File: config.mk
export PLATFORM = asap7
export DESIGN_NAME = output_serializer_n
export DESIGN_NICKNAME = d
export VERILOG_FILES = /design/src/rtl/output_serializer_n.sv
export SDC_FILE = /design/constraint.sdc
export NUM_CORES = 1
export LEC_CHECK = 0
export ABC_AREA = 1
export ABC_CLOCK_PERIOD_IN_PS = 1190
export BUFFER_PORTS_ARGS = -buffer_cell BUFx2_ASAP7_75t_R
export CAP_MARGIN = 20
export CORE_ASPECT_RATIO = 1.1
export CORE_MARGIN = 1
export CORE_UTILIZATION = 57
export CORNER = WC
export DETAILED_ROUTE_END_ITERATION = 12
export PLACE_DENSITY_LB_ADDON = 0.2
export REMOVE_ABC_BUFFERS = 1
export SYNTH_ARGS = -nofsm -noshare
export SYNTH_HDL_FRONTEND = slang
export SYNTH_SLANG_ARGS = --single-unit
File: constraint.sdc
# times in ps, capacitances in fF
create_clock -name clk -period 1190 [get_ports clk]
set_clock_uncertainty 5 [all_clocks]
set_input_delay 59.5 -clock clk [delete_from_list [all_inputs] [get_ports clk]]
set_output_delay 59.5 -clock clk [all_outputs]
set_load 1 [all_outputs]
File: src/rtl/output_serializer_n.sv
// MSB-first word serializer with a one-word skid register and a zero-tail frame terminator.
// Optional parity pin is enabled with `define OUTPUT_PARITY_EN.
module output_serializer_n #(
    parameter int DATA_W   = 4,
    parameter int LANES    = 2,
    parameter int TAIL_LEN = 3,
    parameter int CNT_W    = 12
) (
    input  logic              clk,
    input  logic              reset,
    input  logic [DATA_W-1:0] in,
    input  logic              mode,
    input  logic              validIn,
    output logic              ready,
    output logic [LANES-1:0]  out,
    output logic              validOut,
    output logic              lastOut,
    output logic [CNT_W-1:0]  wordCount
`ifdef OUTPUT_PARITY_EN
    ,
    output logic              parOut
`endif
);

    localparam int SHIFTS   = DATA_W / LANES;
    localparam int TAIL_CYC = TAIL_LEN * SHIFTS;
    localparam int CNT_MAX  = (TAIL_CYC > SHIFTS) ? TAIL_CYC : SHIFTS;
    localparam int CW       = $clog2(CNT_MAX + 1);

    typedef enum logic [1:0] {
        IDLE  = 2'd0,
        SHIFT = 2'd1,
        TAIL  = 2'd2
    } state_t;

    state_t             state_q, state_d;
    logic [DATA_W-1:0]  shift_q, shift_d;
    logic [CW-1:0]      cnt_q, cnt_d;
    logic [CNT_W-1:0]   wordCount_q, wordCount_d;
    logic               holdValid_q, holdValid_d;
    logic [DATA_W-1:0]  holdData_q, holdData_d;
    logic               holdMode_q, holdMode_d;

    logic               shiftFinal;
    logic               tailFinal;
    logic               accept;
    logic               canLoad;
    logic               loadValid;
    logic               loadMode;
    logic [DATA_W-1:0]  loadData;

    assign shiftFinal = (state_q == SHIFT) && (cnt_q == CW'(SHIFTS - 1));
    assign tailFinal  = (state_q == TAIL)  && (cnt_q == CW'(TAIL_CYC - 1));
    assign ready      = !holdValid_q && (state_q != TAIL);
    assign accept     = validIn && ready;
    assign canLoad    = (state_q == IDLE) || shiftFinal;

    // The skid word always has priority over a fresh input when the shifter frees up.
    assign loadValid  = canLoad && (holdValid_q || accept);
    assign loadMode   = holdValid_q ? holdMode_q : mode;
    assign loadData   = holdValid_q ? holdData_q : in;

    always_comb begin
        state_d     = state_q;
        shift_d     = shift_q << LANES;
        cnt_d       = cnt_q + 1'b1;
        wordCount_d = wordCount_q;
        holdValid_d = holdValid_q;
        holdData_d  = holdData_q;
        holdMode_d  = holdMode_q;

        if (accept && !canLoad) begin
            holdValid_d = 1'b1;
            holdData_d  = in;
            holdMode_d  = mode;
        end else if (loadValid && holdValid_q) begin
            holdValid_d = 1'b0;
        end

        if (state_q == IDLE) begin
            cnt_d = '0;
        end

        if (loadValid) begin
            cnt_d = '0;
            if (loadMode) begin
                state_d = TAIL;
                shift_d = '0;
            end else begin
                state_d     = SHIFT;
                shift_d     = loadData;
                wordCount_d = wordCount_q + 1'b1;
            end
        end else if (shiftFinal) begin
            state_d = IDLE;
            shift_d = '0;
            cnt_d   = '0;
        end else if (tailFinal) begin
            state_d     = IDLE;
            shift_d     = '0;
            cnt_d       = '0;
            wordCount_d = '0;
        end
    end

    always_ff @(posedge clk) begin
        if (!reset) begin
            state_q     <= IDLE;
            shift_q     <= '0;
            cnt_q       <= '0;
            wordCount_q <= '0;
            holdValid_q <= 1'b0;
            holdData_q  <= '0;
            holdMode_q  <= 1'b0;
        end else begin
            state_q     <= state_d;
            shift_q     <= shift_d;
            cnt_q       <= cnt_d;
            wordCount_q <= wordCount_d;
            holdValid_q <= holdValid_d;
            holdData_q  <= holdData_d;
            holdMode_q  <= holdMode_d;
        end
    end

    assign validOut  = (state_q != IDLE);
    assign out       = validOut ? shift_q[DATA_W-1 -: LANES] : '0;
    assign lastOut   = tailFinal;
    assign wordCount = wordCount_q;

`ifdef OUTPUT_PARITY_EN
    assign parOut = validOut & (^out);
`else
    // Parity pin is not present in this build.
`endif

endmodule

==> impl_metrics.prom, run 1 <==
# TYPE chip_impl_metric gauge
chip_impl_metric{name="worst-path-max-fanout",unit=""} 9
chip_impl_metric{name="post_cts_resize_count",unit=""} 0
chip_impl_metric{name="drt-vias-per-instance",unit=""} 6.00
chip_impl_metric{name="postCtsSetupBuffers",unit=""} 0
chip_impl_metric{name="finalWirelength",unit="um"} 399
chip_impl_metric{name="starting_utilization_of_the_core_area",unit="%"} 58.2
chip_impl_metric{name="placed_cells",unit=""} 265
chip_impl_metric{name="die_h",unit="um"} 8.83
chip_impl_info{name="critPathLaunch",value="state_q[0]"} 1
chip_impl_metric{name="fp.coreArea",unit="um2"} 41.6
chip_impl_metric{name="mappedNetlistArea",unit="um2"} 24.2
chip_impl_metric{name="layout-drive-gt1-share",unit="%"} 23.7
chip_impl_metric{name="worst_slew_margin_rel",unit="%"} 25.0
chip_impl_metric{name="yosysUniqueCellTypes",unit=""} 23
chip_impl_metric{name="clk_transition_reported_paths",unit="ps"} 71
chip_impl_metric{name="share_comb_of_total_power",unit="%"} 34.4
chip_impl_metric{name="final_layout_setup_total_negative_slack",unit="ps"} 0
chip_impl_metric{name="number_of_global_route_vias_before_repair",unit=""} 1593
chip_impl_metric{name="route.detailed.wl_per_inst",unit="um"} 1.48
chip_impl_metric{name="die_area",unit="um2"} 72.5
chip_impl_metric{name="final_hold_viol_count",unit=""} 0
chip_impl_metric{name="route.antenna.remaining_nets",unit=""} 0
chip_impl_metric{name="critical_path_arrival",unit="ps"} 500
chip_impl_info{name="synth_comb_area_leader",value="simple AND/OR/NAND/NOR gates"} 1
chip_impl_metric{name="power_share_of_the_clock_group",unit="%"} 16.4
chip_impl_metric{name="htree_num_levels",unit=""} 1
chip_impl_metric{name="timing.max_cap.violations",unit=""} 0
chip_impl_metric{name="io_buffer_count",unit=""} 24
chip_impl_metric{name="internal_power",unit="uW"} 33.6
chip_impl_metric{name="antenna_cells_inserted",unit=""} 0
chip_impl_info{name="crit_path_start_kind",value="register"} 1
chip_impl_metric{name="grt_pass1_wl",unit="um"} 668
chip_impl_metric{name="clock-sinks",unit=""} 27
chip_impl_metric{name="globalRoute.totalOverflow",unit=""} 0
chip_impl_info{name="min_from",value="in[0]"} 1
chip_impl_metric{name="sequentialPowerShare",unit="%"} 49.2
chip_impl_metric{name="p_leak",unit="uW"} 0.302
chip_impl_metric{name="synth-simple-area-share",unit="%"} 33.8
chip_impl_info{name="outcome",value="completed"} 1
chip_impl_metric{name="tightest_slew",unit="ps"} 240
chip_impl_metric{name="achievable-frequency",unit="GHz"} 2.20
chip_impl_metric{name="holdBufCountCts",unit=""} 0
chip_impl_metric{name="ioPinCount",unit=""} 25
chip_impl_metric{name="vdd.ir_drop.worst",unit="uV"} 517
chip_impl_metric{name="layout-area-overhead-vs-synth",unit="%"} 13.1
chip_impl_metric{name="number_of_core_rows",unit=""} 25
chip_impl_metric{name="cellPowerDensity",unit="nW/um2"} 1980
chip_impl_info{name="end_kind",value="register"} 1
chip_impl_metric{name="min_cycle_time_layout",unit="ps"} 455
chip_impl_info{name="clock_tree.root_cell",value="BUFx2_ASAP7_75t_R"} 1
chip_impl_metric{name="total_switching_power",unit="uW"} 20.2
chip_impl_metric{name="count_of_synthesis_stage_warnings_from_yosys",unit=""} 1
chip_impl_metric{name="finalSetupViolCount",unit=""} 0
chip_impl_metric{name="syn_area_per_cell",unit="um2"} 0.124
chip_impl_metric{name="firstDrtPassIters",unit=""} 2
chip_impl_metric{name="power.share.switching",unit="%"} 37.4
chip_impl_info{name="cts_tree",value="built"} 1
chip_impl_metric{name="finish.cell_count_without_fillers",unit=""} 269
chip_impl_metric{name="finalCritPeriodShare",unit="%"} 38.2
chip_impl_metric{name="timing_max_transition_violations_final",unit=""} 0
chip_impl_metric{name="route.detailed.drc",unit=""} 0
chip_impl_metric{name="globalRouteTotalUtil",unit="%"} 7.12
chip_impl_metric{name="final_nets",unit=""} 228
chip_impl_info{name="commonest_non_fill_non_tap_cell_in_the_layout",value="NOR2x1_ASAP7_75t_R"} 1
chip_impl_metric{name="gpl.final_weighted_congestion",unit=""} 0.500
chip_impl_metric{name="insertion_delay",unit="ps"} 76
chip_impl_info{name="most-common-layout-cells",value="NOR2x1_ASAP7_75t_R, BUFx2_ASAP7_75t_R, DFFHQNx1_ASAP7_75t_R"} 1
chip_impl_metric{name="chipWidth",unit="um"} 8.21
chip_impl_metric{name="synth_compound_gate_area_share",unit="%"} 25.3
chip_impl_metric{name="synthXorXnorAreaFrac",unit="%"} 1.99
chip_impl_metric{name="arithmetic_cell_share_of_the_synthesized_area_counting_full_adders_half_adders_and_majority_gates",unit="%"} 0
chip_impl_info{name="rsz0062_at_grt",value="false"} 1
chip_impl_metric{name="critical_path_required",unit="ps"} 1236
chip_impl_metric{name="post_synthesis_sequential_element_count",unit=""} 27
chip_impl_metric{name="vias",unit=""} 1615
chip_impl_metric{name="cts.path.max_buffers",unit=""} 2
chip_impl_info{name="hp-class",value="input port to register"} 1
chip_impl_metric{name="synth-seq-area-share",unit="%"} 32.5
chip_impl_metric{name="hpwl",unit="um"} 329
chip_impl_metric{name="cts_buffers",unit=""} 3
chip_impl_metric{name="postSynthCellCount",unit=""} 195
chip_impl_info{name="critPathKind",value="register to register"} 1
chip_impl_metric{name="drt-initial-drc-count",unit=""} 6
chip_impl_info{name="worst_r2r_startpoint",value="state_q[0]"} 1
chip_impl_metric{name="grt_max_degree",unit=""} 15
final cells by class:
| type | count | area, um2 |
|---|---|---|
| fill | 235 | 14.2 |
| timing repair buffer | 24 | 1.75 |
| sequential | 27 | 7.87 |
| multi-input combinational | 138 | 14.8 |
| tap | 50 | 1.46 |
| clock buffer | 4 | 0.292 |
| inverter | 26 | 1.24 |
metrics by stage:
stage	hold slack (ps)	power (uW)	setup slack (ps)	utilization (%)	instance area (um2)
global route	1.37	55.8	720	65.9	27.4
CTS	3.77	54.4	736	65.9	27.4
global placement	86.9	45.8	768	65.2	27.1
finish	3.94	54.1	735	65.9	27.4
detailed placement	88.2	46.2	752	65.2	27.1
floorplan	55.0	42.6	786	-	23.9
synth_stat cells, drive strengths merged:
master / count / share of area, %
AO21: 6 / 2.2
OAI22: 2 / 1.2
OA21: 5 / 2.1
NAND3: 6 / 4.5
XOR2: 3 / 2.0
AOI21: 25 / 12
INV: 26 / 5.1
OAI21: 15 / 7.2
NAND2: 25 / 9.5
BUF: 4 / 1.3
OR3: 3 / 1.1
AND2: 3 / 1.1
AND3: 5 / 1.8
NOR2: 36 / 14
DFFHQN: 27 / 33
OA211: 1 / 0.48
NOR3: 3 / 2.0
power groups by stage:
stage | Clock (uW) | Combinational (uW) | Sequential, uW
final | 8.85 | 18.6 | 26.6
after global routing | 9.38 | 19.6 | 26.8
after CTS | 9.01 | 18.7 | 26.7
after detailed placement | 0 | 18.7 | 27.6
after global placement | 0 | 18.4 | 27.5
after floorplan | 0 | 15.3 | 27.3
logic make-up (layout without fill, tap and decap cells):
kind of cell,after synthesis,after routing
flops,27,27
xor+xnor,3,3
compound gates,54,54
simple gates,81,81
buf+inv,30,54
worst max-delay path, cell delays in order, from the launching register on:
cell and delay [ps]:
DFFHQNx1_ASAP7_75t_R 135, INVx2_ASAP7_75t_R 38, NOR2x2_ASAP7_75t_R 30, OAI21x1_ASAP7_75t_R 56, NAND3x1_ASAP7_75t_R 54, NAND2x2_ASAP7_75t_R 62, NAND2x1_ASAP7_75t_R 26, AOI21x1_ASAP7_75t_R 21
layer usage:
layer	up-vias	wire [um]	share of wire, %	GRT usage, %
M2	864	150	38	14.2
M3	56	211	53	15.9
M1	675	-	-	-
M6	0	0	0	0
M5	0	15	3.8	2.22
M4	20	22	5.5	1.84
M7	-	0	0	0
sequential cells by signal (all words and copies together), names as in the netlist:
signal       flops
holdValid_q      1
cnt_q            3
holdMode_q       1
shift_q          4
state_q          2
holdData_q       4
wordCount       12
worst paths after layout:
check,slack [ps],end,depth (start not counted)
setup / recovery,735,wordCount[6],7
setup reg to reg,735,wordCount[6],7
hold / removal,4,holdData_q[0],2
hold reg to reg,86,shift_q[2],3
No activity file was read; power rests on OpenSTA's default activity.
==> inputs of run 2 (changes only) <==
ABC_CLOCK_PERIOD_IN_PS = 475   (was 1190)
clock period = 475 ps   (was 1190 ps; I/O delays follow)
==> run 2 against run 1 <==
Cell area rose by 4.0%. Utilization rose by 2.6 points. Flip-flop and latch count did not move. Critical path depth fell by 1. Highest routed layer unchanged.
==> impl_metrics.prom, run 2 (synthesis gave the netlist of run 1 again) <==
# TYPE chip_impl_metric gauge
chip_impl_info{name="outcome",value="completed"} 1
chip_impl_metric{name="ff2ff_setup_slack",unit="ps"} 31
chip_impl_metric{name="critical_path_s_largest_stage_delay",unit="ps"} 136
chip_impl_metric{name="worst-path-max-fanout",unit=""} 9
chip_impl_metric{name="cellPowerDensity",unit="nW/um2"} 4830
chip_impl_metric{name="worst_slew_margin_rel",unit="%"} 49.6
chip_impl_metric{name="grt_max_degree",unit=""} 15
chip_impl_metric{name="timing.max_cap.violations",unit=""} 0
chip_impl_info{name="commonest_non_fill_non_tap_cell_in_the_layout",value="BUFx2_ASAP7_75t_R"} 1
chip_impl_metric{name="cts_buffers",unit=""} 3
chip_impl_metric{name="critical_path_arrival",unit="ps"} 495
chip_impl_info{name="cts_tree",value="built"} 1
chip_impl_metric{name="finalCritPeriodShare",unit="%"} 93.4
chip_impl_metric{name="vdd.ir_drop.worst",unit="uV"} 1110
chip_impl_info{name="hp-class",value="input port to register"} 1
chip_impl_metric{name="power.share.switching",unit="%"} 37.7
chip_impl_metric{name="final_hold_viol_count",unit=""} 0
chip_impl_info{name="cp_cell_sequence",value="AND2x2, AOI21x1, OAI21x1, NAND2x2, OAI21x1, NOR2x1"} 1
chip_impl_metric{name="insertion_delay",unit="ps"} 77
chip_impl_metric{name="total_switching_power",unit="uW"} 51.8
chip_impl_metric{name="timing_max_transition_violations_final",unit=""} 0
chip_impl_metric{name="min_cycle_time_layout",unit="ps"} 444
chip_impl_metric{name="layout-area-overhead-vs-synth",unit="%"} 17.7
chip_impl_metric{name="cts.path.max_buffers",unit=""} 2
chip_impl_metric{name="sequentialPowerShare",unit="%"} 48.2
chip_impl_metric{name="worstHoldPathCells",unit=""} 3
chip_impl_metric{name="gpl.final_weighted_congestion",unit=""} 0.493
chip_impl_metric{name="clk_transition_reported_paths",unit="ps"} 70
chip_impl_info{name="rsz0062_at_grt",value="false"} 1
chip_impl_metric{name="chipWidth",unit="um"} 8.21
chip_impl_metric{name="htree_num_levels",unit=""} 1
chip_impl_metric{name="final-seq-area",unit="um2"} 7.87
chip_impl_metric{name="route.detailed.drc",unit=""} 0
chip_impl_metric{name="io_buffer_count",unit=""} 24
chip_impl_metric{name="internal_power",unit="uW"} 85.3
chip_impl_metric{name="multi_input_gate_area",unit="um2"} 14.8
chip_impl_metric{name="clock-sinks",unit=""} 27
chip_impl_metric{name="hpwl",unit="um"} 338
chip_impl_metric{name="globalRoutem4Util",unit="%"} 1.95
chip_impl_metric{name="achievable-frequency",unit="GHz"} 2.25
chip_impl_metric{name="antenna_cells_inserted",unit=""} 0
chip_impl_metric{name="worstSetupPathDepth",unit=""} 6
chip_impl_metric{name="worstRegToRegCells",unit=""} 6
chip_impl_metric{name="die_h",unit="um"} 8.83
chip_impl_metric{name="final_layout_setup_total_negative_slack",unit="ps"} 0
chip_impl_metric{name="power",unit="uW"} 137
chip_impl_metric{name="postPlaceCellArea",unit="um2"} 27.4
chip_impl_metric{name="post-route-worst-setup-slack",unit="ps"} 31.4
chip_impl_metric{name="final_nets",unit=""} 243
chip_impl_metric{name="globalRoute.totalOverflow",unit=""} 0
chip_impl_metric{name="critical_path_required",unit="ps"} 526
chip_impl_info{name="grt_most_used_layer",value="M3"} 1
chip_impl_metric{name="dpl_worst_slack",unit="ps"} 46.8
chip_impl_metric{name="m2_resource_use_gr",unit="%"} 16.2
chip_impl_info{name="end_kind",value="register"} 1
chip_impl_metric{name="ioPinCount",unit=""} 25
chip_impl_info{name="standard_cell_with_the_maximum_stage_delay_on_the_critical_path",value="DFFHQNx1_ASAP7_75t_R"} 1
chip_impl_metric{name="fp.coreArea",unit="um2"} 41.6
chip_impl_metric{name="p_leak",unit="uW"} 0.319
chip_impl_info{name="critical_path.most_common_cell",value="OAI21x1_ASAP7_75t_R"} 1
chip_impl_metric{name="drt-vias-per-instance",unit=""} 6.05
chip_impl_metric{name="summed_area_of_non_filler_cells_in_the_final_layout",unit="um2"} 28.5
chip_impl_metric{name="firstDrtPassIters",unit=""} 2
chip_impl_metric{name="vias",unit=""} 1718
chip_impl_metric{name="drt-initial-drc-count",unit=""} 14
chip_impl_info{name="most-common-layout-cells",value="BUFx2_ASAP7_75t_R, NOR2x1_ASAP7_75t_R, DFFHQNx1_ASAP7_75t_R"} 1
chip_impl_metric{name="share_comb_of_total_power",unit="%"} 35.5
chip_impl_metric{name="die_area",unit="um2"} 72.5
chip_impl_metric{name="worst_hold_slack",unit="ps"} 11.1
chip_impl_metric{name="power_share_of_the_clock_group",unit="%"} 16.3
chip_impl_metric{name="layout-drive-gt1-share",unit="%"} 28.6
chip_impl_metric{name="finalSetupViolCount",unit=""} 0
chip_impl_info{name="clock_tree.root_cell",value="BUFx2_ASAP7_75t_R"} 1
chip_impl_metric{name="post_cts_resize_count",unit=""} 0
chip_impl_metric{name="grtUsagem3",unit="%"} 16.9
chip_impl_metric{name="number_of_core_rows",unit=""} 25
chip_impl_info{name="crit_path_start_kind",value="register"} 1
chip_impl_metric{name="route.antenna.remaining_nets",unit=""} 0
chip_impl_metric{name="fillCellCount",unit=""} 237
chip_impl_metric{name="starting_utilization_of_the_core_area",unit="%"} 58.2
chip_impl_metric{name="finalWirelength",unit="um"} 421
chip_impl_metric{name="grt_pass1_wl",unit="um"} 724
chip_impl_info{name="cpLargestDelayFamily",value="simple AND/OR/NAND/NOR gates"} 1
chip_impl_metric{name="number_of_global_route_vias_before_repair",unit=""} 1663
chip_impl_info{name="critPathKind",value="register to register"} 1
chip_impl_metric{name="max_reg_flops",unit=""} 12
chip_impl_metric{name="globalRouteTotalUtil",unit="%"} 7.83
chip_impl_metric{name="critical_path_buf_inv_count",unit=""} 0
chip_impl_metric{name="route.detailed.wl_per_inst",unit="um"} 1.48
chip_impl_metric{name="tightest_slew",unit="ps"} 161
==> run 2: cell count changes in the layout (fill, tap and decap cells not counted) <==
cell               change
BUFx2_ASAP7_75t_R     +15
==> run 2: repair_timing <==
| action | CTS | global route |
|---|---|---|
| hold buffers | 11 | 0 |
| hold endpoints to repair | 16 | 0 |
| setup buffers | 0 | 0 |
==> run 2: final cells by class <==
| type | count | share of cell area [%] |
|---|---|---|
| Clock buffer | 4 | 1.02 |
| Inverter | 26 | 4.35 |
| Multi-Input combinational cell | 138 | 51.8 |
| Sequential cell | 27 | 27.7 |
| Tap cell | 50 | 5.12 |
| Timing Repair Buffer | 39 | 9.99 |
==> run 2: worst reg2reg max path, stage delays in order, from the launching register on <==
cell and delay, ps:
DFFHQNx1_ASAP7_75t_R 136, AND2x2_ASAP7_75t_R 64, AOI21x1_ASAP7_75t_R 59, OAI21x1_ASAP7_75t_R 49, NAND2x2_ASAP7_75t_R 61, OAI21x1_ASAP7_75t_R 28, NOR2x1_ASAP7_75t_R 22
==> run 2: final timing paths <==
path | startpoint | end
setup / recovery | state_q[1] | wordCount[11]
hold / removal | validIn | holdData_q[3]
setup reg to reg | state_q[1] | wordCount[11]
hold reg to reg | shift_q[0] | shift_q[2]
==> run 2: stage by stage <==
stage,utilization [%],instances
6_report,68.5,284
3_3_place_gp,65.9,269
2_1_floorplan,-,191
3_5_place_dp,65.9,269
5_1_grt,68.5,284
4_1_cts,68.5,284
==> run 2: metal layers <==
layer  vias to the layer above  wire length, um
M7                           -                0
M3                          67              225
M1                         705                -
M5                           0               15
M6                           0                0
M2                         925              154
M4                          21               26
==> run 2: power groups by stage <==
stage / sequential (uW) / clock, uW / combinational, uW
after floorplan: 68.2 / 0 / 38.1
after global placement: 68.4 / 0 / 46.7
after detailed placement: 68.6 / 0 / 47.5
after CTS: 66.3 / 22.8 / 48.8
after global routing: 66.7 / 24.0 / 51.5
final: 66.3 / 22.4 / 48.8
